### config.mk
export PLATFORM = ihp-sg13g2
export DESIGN_NAME = aidan_mcnay_trial_div_ctrl
export DESIGN_NICKNAME = d
export VERILOG_FILES = /design/src/rtl/aidan_mcnay_trial_div_ctrl.sv
export SDC_FILE = /design/constraint.sdc
export NUM_CORES = 1
export LEC_CHECK = 0
export BUFFER_PORTS_ARGS = -buffer_cell sg13g2_buf_2
export CELL_PAD_IN_SITES_DETAIL_PLACEMENT = 1
export CELL_PAD_IN_SITES_GLOBAL_PLACEMENT = 2
export CORE_ASPECT_RATIO = 1.5
export CORE_MARGIN = 24
export CORE_UTILIZATION = 36
export CTS_BUF_LIST = sg13g2_buf_2 sg13g2_buf_4 sg13g2_buf_8
export DETAILED_ROUTE_END_ITERATION = 7
export GPL_TIMING_DRIVEN = 1
export HOLD_SLACK_MARGIN = 0.12
export PLACE_DENSITY = 0.83
export SLEW_MARGIN = 20
export SYNTH_ARGS = -nofsm -noshare
export SYNTH_HDL_FRONTEND = slang
export SYNTH_SLANG_ARGS = --single-unit
### constraint.sdc
create_clock -name clk -period 3.7 [get_ports clk]
set_clock_uncertainty 0.05 [all_clocks]
set_input_delay 0.185 -clock clk [delete_from_list [all_inputs] [get_ports clk]]
set_output_delay 0.185 -clock clk [all_outputs]
set_load 0.05 [all_outputs]
### src/rtl/aidan_mcnay_trial_div_ctrl.sv
// Trial-division primality sequencer: feeds (n, d) pairs to an external val/rdy
// divider and reports whether n is prime, or its smallest factor if composite.
module aidan_mcnay_trial_div_ctrl #(
  parameter int nbits = 16
) (
  input  logic             clk,
  input  logic             reset,

  input  logic [nbits-1:0] req_n,
  input  logic             req_val,
  output logic             req_rdy,

  output logic [nbits-1:0] div_opa,
  output logic [nbits-1:0] div_opb,
  output logic             div_istream_val,
  input  logic             div_istream_rdy,

  input  logic [nbits-1:0] div_result,
  input  logic             div_ostream_val,
  output logic             div_ostream_rdy,

  output logic             resp_prime,
  output logic [nbits-1:0] resp_factor,
  output logic             resp_val,
  input  logic             resp_rdy
);

  typedef enum logic [1:0] {
    IDLE,
    CALC,
    DONE
  } state_t;

  localparam logic [nbits-1:0] ONE = nbits'(1);
  localparam logic [nbits-1:0] TWO = nbits'(2);

  state_t             state;
  logic [nbits-1:0]   n;
  logic [nbits-1:0]   d;
  logic               sent;
  logic               prime;
  logic [nbits-1:0]   factor;

  logic               istream_fire;
  logic               ostream_fire;
  logic               quotient_ok;
  logic [2*nbits-1:0] product;
  logic               found_prime;
  logic               found_factor;

  assign div_opa     = n;
  assign div_opb     = d;
  assign resp_prime  = prime;
  assign resp_factor = factor;

  assign istream_fire = div_istream_val && div_istream_rdy;
  assign ostream_fire = div_ostream_val && div_ostream_rdy;

  // A quotient only counts if its operand pair was sent, possibly this same cycle.
  assign quotient_ok  = ostream_fire && (sent || istream_fire);

  assign product      = (2*nbits)'(div_result) * (2*nbits)'(d);
  assign found_prime  = div_result < d;
  assign found_factor = product == (2*nbits)'(n);

  always_ff @(posedge clk) begin
    if (!reset) begin
      state           <= IDLE;
      n               <= '0;
      d               <= TWO;
      sent            <= 1'b0;
      prime           <= 1'b0;
      factor          <= '0;
      req_rdy         <= 1'b1;
      div_istream_val <= 1'b0;
      div_ostream_rdy <= 1'b0;
      resp_val        <= 1'b0;
    end else begin
      case (state)
        IDLE: begin
          if (req_val) begin
            n       <= req_n;
            d       <= TWO;
            sent    <= 1'b0;
            req_rdy <= 1'b0;
            if (req_n < TWO) begin
              prime    <= 1'b0;
              factor   <= '0;
              resp_val <= 1'b1;
              state    <= DONE;
            end else begin
              div_istream_val <= 1'b1;
              div_ostream_rdy <= 1'b1;
              state           <= CALC;
            end
          end
        end

        CALC: begin
          if (istream_fire) begin
            sent            <= 1'b1;
            div_istream_val <= 1'b0;
          end
          // Quotient below divisor means no factor <= sqrt(n) remains untried.
          if (quotient_ok) begin
            if (found_prime) begin
              prime           <= 1'b1;
              factor          <= '0;
              div_istream_val <= 1'b0;
              div_ostream_rdy <= 1'b0;
              resp_val        <= 1'b1;
              state           <= DONE;
            end else if (found_factor) begin
              prime           <= 1'b0;
              factor          <= d;
              div_istream_val <= 1'b0;
              div_ostream_rdy <= 1'b0;
              resp_val        <= 1'b1;
              state           <= DONE;
            end else begin
              d               <= d + ONE;
              sent            <= 1'b0;
              div_istream_val <= 1'b1;
            end
          end
        end

        DONE: begin
          if (resp_rdy) begin
            resp_val <= 1'b0;
            req_rdy  <= 1'b1;
            state    <= IDLE;
          end
        end

        default: begin
          state           <= IDLE;
          req_rdy         <= 1'b1;
          div_istream_val <= 1'b0;
          div_ostream_rdy <= 1'b0;
          resp_val        <= 1'b0;
        end
      endcase
    end
  end

endmodule

==> results of run 1 <==
-- Yosys cell counts --
| cell | count | area, µm² |
|---|---|---|
| a21o_1 | 73 | 927 |
| tiehi | 1 | 7.26 |
| inv_1 | 76 | 414 |
| buf_8 | 38 | 896 |
| buf_2 | 74 | 671 |
| or4_1 | 7 | 102 |
| nand4_1 | 88 | 958 |
| buf_1 | 146 | 1060 |
| buf_4 | 37 | 537 |
| a21oi_1 | 181 | 1640 |
| nand2b_2 | 2 | 29.0 |
| nor2_1 | 200 | 1450 |
| dfrbpq_1 | 56 | 2740 |
| or2_1 | 69 | 626 |
| nand3b_1 | 21 | 267 |
| a221oi_1 | 52 | 755 |
| nor3_1 | 67 | 608 |
| a22oi_1 | 97 | 1050 |
| mux2_1 | 46 | 835 |
| nor2_2 | 2 | 21.8 |
| nand2_2 | 2 | 21.8 |
| o21ai_1 | 270 | 2450 |
| or3_1 | 18 | 229 |
| nor4_2 | 5 | 109 |
| inv_2 | 1 | 7.26 |
| xor2_1 | 121 | 1760 |
| buf_16 | 15 | 680 |
| nand2b_1 | 61 | 553 |
| and4_1 | 15 | 218 |
| and2_1 | 121 | 1100 |
| xnor2_1 | 308 | 4470 |
| nor3_2 | 3 | 49.0 |
| nor2b_1 | 25 | 227 |
| a21oi_2 | 3 | 43.5 |
| nand2_1 | 406 | 2950 |
| nand3_1 | 77 | 699 |
| and3_1 | 25 | 318 |
| nor4_1 | 21 | 229 |
-- state kept, by name (all words and copies together) (netlist names) --
register	cells
resp_prime	1
div_istream_val	1
state	2
sent	1
resp_factor	16
req_rdy	1
div_ostream_rdy	1
resp_val	1
div_opb	16
div_opa	16
-- stage by stage --
step	power, µW	hold WS (ns)	area [µm²]	TNS, ns
CTS	1660	0.124	40900	-26.52
finish	1680	0.190	41600	-35.47
detailed placement	1270	0.246	39400	-38.68
global placement	1250	0.236	39400	-30.27
floorplan	1110	0.220	32300	-6.25
global route	1740	0.166	41600	-47.25
-- critical path, delay by kind of cell (launching register included) --
| kind | cells | cell delay [ns] |
|---|---|---|
| compound gates | 9 | 1.34 |
| xor+xnor | 4 | 0.69 |
| buf+inv | 10 | 1.09 |
| flops | 1 | 0.25 |
| mux | 1 | 0.15 |
| simple gates | 9 | 0.95 |
-- power by group --
| group | switching, µW | internal [µW] | total (µW) |
|---|---|---|---|
| Clock | 167 | 215 | 384 |
| Combinational | 266 | 188 | 455 |
| Sequential | 10.4 | 832 | 842 |
| Total | 443 | 1240 | 1680 |
-- kinds of logic (layout without fill, tap and decap cells) --
| logic type | Yosys count | after routing | synth area share, % |
|---|---|---|---|
| AND/OR/NAND/NOR | 1235 | 1235 | 33.9 |
| AO/OA/AOI/OAI | 676 | 676 | 21.7 |
| XOR/XNOR | 429 | 429 | 19.6 |
| buffers and inverters | 387 | 1579 | 13.5 |
| flip-flops | 56 | 56 | 8.65 |
| multiplexers | 46 | 46 | 2.63 |
| other | 1 | 56 | 0.0229 |
-- path summary, 6_finish.rpt --
| check | from | end | slack (ns) | cells past startpoint |
|---|---|---|---|---|
| setup / recovery | div_opb[6] | div_opb[5] | -0.96 | 33 |
| hold / removal | resp_rdy | req_rdy | 0.19 | 3 |
| setup reg to reg | div_opb[6] | div_opb[5] | -0.96 | 33 |
| hold reg to reg | sent | sent | 0.26 | 2 |
-- final cells by class --
class | instances | share of cell area (%)
Tie cell | 56 | 0.977
Timing Repair Buffer | 1486 | 30.8
Multi-Input combinational cell | 2386 | 59.9
Sequential cell | 56 | 6.66
Inverter | 77 | 1.01
Clock buffer | 16 | 0.663
-- layer usage --
layer | wire length, µm | GRT usage, % | vias to the layer above
Metal1 | - | - | 12100
Metal2 | 61800 | 32.9 | 11700
Metal3 | 36900 | 13.6 | 1342
Metal4 | 10700 | 1.13 | 11
Metal5 | 75 | 0 | -
-- repair_timing --
action                                 in CTS  in global routing
setup buffers                              87                 57
cloned                                      0                  0
hold buffers                               15                  1
pin swaps                                  71                 75
endpoints found under the hold margin      15                  1
gates resized for setup                    54                 31
setup endpoints to repair                  39                 39
==> results.ini, run 1 <==
[run_status]
status=finished, violations left
violations=setup timing

[timing]
finalCriticalPeriod_ns=4.66
setup_viol_count_final=39
slew_violations=0
period_share_pct=126
max_freq_mhz=215
drv_fanout=0
setup_slack_ns=-0.960
rsz0062_at_grt=yes
worst_slew_pin_slew_ns=0.312
slew-limit-headroom_pct=87.5
hold_viol=0

[cells_and_area]
nNetsFinal=4110
seqCellArea_mm2=0.00277
layout_common_cells=buf_1 (1141), nand2_1 (392), xnor2_1 (308)
postLayoutCoreUtil_pct=47.9
finalNonFillerCells=4077
areaGrowthSynthToFinish_pct=31.1
final_common_cell=buf_1
antenna_cells=0
multi_input_comb_area_mm2=0.0249
drive_gt1_share_pct=10.3
nFillCells=7179

[grt]
grt_max_degree=9
gr-total-overflow=0
track_usage_pct=11.4
grt_pass1_vias=23400
grt_antenna_before_repair=0
grt_pass1_wl_mm=164

[critical_path]
worstPathArrival_ns=4.67
critPathLaunchType=flop
crit_slowest_cell=a221oi_1
worstPathMaxFanout=8
critPathRequiredTime_ns=3.71
cpPeakStageDelay_ns=0.29
critical_path_class=reg -> reg
cp-end-kind=flop

[job]
maxCapViolations=0

[floorplan]
initial_core_util_pct=36.5
taps=0
core_mm2=0.0869
row_count=95
fp.dieArea_mm2=0.119
fp.dieH_um=411
io_pins=91
dieWidth_um=290

[cts]
cts_inserted_buffers=9
clk_latency_ns=0.19
htree_levels=3
clockBufferDepth=2
cts_sinks=56
root_buffer=buf_8
clkTransAtPathRegs_ns=0.03
cts_tree=done

[drt]
post-route-drc-count=0
dr.pass1.iters=5
drt-total-wl_mm=109
wl_per_cell_um=26.8
ant_nets=0
vias=25100
first_iter_violations=1978
viasPerCell=6.16

[place]
gp_congestion=0.512
dp.cells=3904
io_buffers=90
dp_slack_ns=-1.05
dp_hpwl_mm=89.7

[logic_synthesis]
synthesis.instances=2830
synth_cell_types=38
avgSynthCellArea_um2=11.2
yosysWarnings=1
synth_area_mm2=0.0317
ys_ff_latch=56
synth_seq_area_share_pct=8.65

[min_path]
hold_path.class=in -> reg

[power]
ir_worst_vdd_mv=2.22
power_density_mw_per_mm2=40.4
leakagePower_uw=2.53

(Power assumes the default switching activity.)
==> run 2, diff against run 1 <==
Settings changed: CELL_PAD_IN_SITES_DETAIL_PLACEMENT 1 to unset, CELL_PAD_IN_SITES_GLOBAL_PLACEMENT 2 to unset, CORE_UTILIZATION 36 to 55, PLACE_DENSITY 0.83 to 0.74, TNS_END_PERCENT set to 10.
==> results.ini, run 2 (synthesized netlist as in run 1, its figures left out) <==
[cells_and_area]
layout_common_cells=buf_1 (1141), nand2_1 (388), xnor2_1 (308)
seqCellArea_mm2=0.00277
areaGrowthSynthToFinish_pct=32.6
final_common_cell=buf_1
nFillCells=2634
postLayoutCoreUtil_pct=73.8
drive_gt1_share_pct=11.9
multi_input_comb_area_mm2=0.0250
nNetsFinal=4150
antenna_cells=0
final_cell_area_mm2=0.0420

[timing]
rsz0062_at_grt=yes
setup_tns_ns=-36.20
setup_slack_ns=-1.00
drv_fanout=0
slew-limit-headroom_pct=85.1
finalCriticalPeriod_ns=4.70
setup_viol_count_final=39
slew_violations=0
max_freq_mhz=213
hold_viol=0
worst_slew_pin_slew_ns=0.374
holdWs_ns=0.146
period_share_pct=127

[grt]
grtUsagemetal2_pct=40.9
grt_max_degree=9
grtUsagemetal3_pct=16.8
grt_antenna_before_repair=0
track_usage_pct=15.1
gr-total-overflow=0
grt_util_metal4_pct=6.00
grt_pass1_wl_mm=150
top_usage_layer=Metal2
grt_pass1_vias=22500

[drt]
vias=26200
wl_per_cell_um=24.7
ant_nets=0
first_iter_violations=2713
dr.pass1.iters=5
post-route-drc-count=0
viasPerCell=6.36
drt-total-wl_mm=102

[cts]
cts_tree=done
clockBufferDepth=2
root_buffer=buf_8
htree_levels=3
clk_latency_ns=0.19
clkTransAtPathRegs_ns=0.04
cts_sinks=56
cts_inserted_buffers=9

[critical_path]
crit_top_cell=buf_2
critical_path_class=in -> reg
critPathRequiredTime_ns=3.73
crit_slowest_cell=or4_1
cp-end-kind=flop
worstPathArrival_ns=4.74
cpPeakStageDelay_ns=0.24
worstPathMaxFanout=8
critPathLaunchType=input pin

[floorplan]
initial_core_util_pct=55.6
fp.dieArea_mm2=0.0835
core_mm2=0.0570
io_pins=91
dieWidth_um=244
fp.dieH_um=342
row_count=77
taps=0

[place]
dp_slack_ns=-1.16
gp_congestion=0.553
dp_hpwl_mm=80.1
place_area_mm2=0.0397
io_buffers=90

[min_path]
hold_path.class=in -> reg

[run_status]
violations=setup timing
status=finished, violations left

[job]
maxCapViolations=0

[power]
power_density_mw_per_mm2=39.7
ir_worst_vdd_mv=3.22
leakagePower_uw=1.25

run 2: repair_timing:
| item | in CTS | in global routing |
|---|---|---|
| setup buffers | 119 | 29 |
| hold buffers | 7 | 0 |
| resized for setup | 103 | 33 |
| endpoints found under the setup margin | 39 | 39 |
| endpoints found under the hold margin | 7 | 0 |
| pin swaps | 114 | 49 |
run 2: worst paths after layout:
| path | start | endpoint | slack [ns] | depth (start not counted) |
|---|---|---|---|---|
| max | div_result[1] | div_opb[14] | -1.00 | 31 |
| min | req_n[14] | div_opa[14] | 0.15 | 3 |
| max reg2reg | div_opb[1] | div_opb[14] | -1.00 | 31 |
| min reg2reg | sent | sent | 0.25 | 2 |
run 2: metrics by stage:
stage	std cells	total power [µW]
finish	4117	1670
global route	4117	1720
CTS	4089	1630
detailed placement	3948	1240
global placement	3945	1220
floorplan	2885	1110
run 2: layer usage:
metal / part of all wire, % / up-vias / routed length [µm]
Metal4: 21 / 54 / 21300
Metal3: 32 / 2517 / 32300
Metal5: 0.28 / - / 285
Metal1: - / 12200 / -
Metal2: 47 / 11400 / 47800
run 2: final cells by class:
class                           count  area share (%)
Clock buffer                       16           0.656
Inverter                           77            1.00
Multi-Input combinational cell   2386            59.5
Sequential cell                    56            6.59
Tie cell                           56           0.967
Timing Repair Buffer             1526            31.3
run 2: where the power goes:
group	internal, µW	total, µW	switching, µW
logic	175	429	254
clock network	216	395	178
registers	831	845	13.3
run 2: critical path, delay by kind of cell:
| kind | cells | cell delay (ns) |
|---|---|---|
| AOI/OAI and AO/OA | 7 | 1.02 |
| muxes | 1 | 0.13 |
| xor gates and xnor gates | 2 | 0.33 |
| buffers and inverters | 8 | 1.06 |
| and+or+nand+nor | 13 | 2.03 |
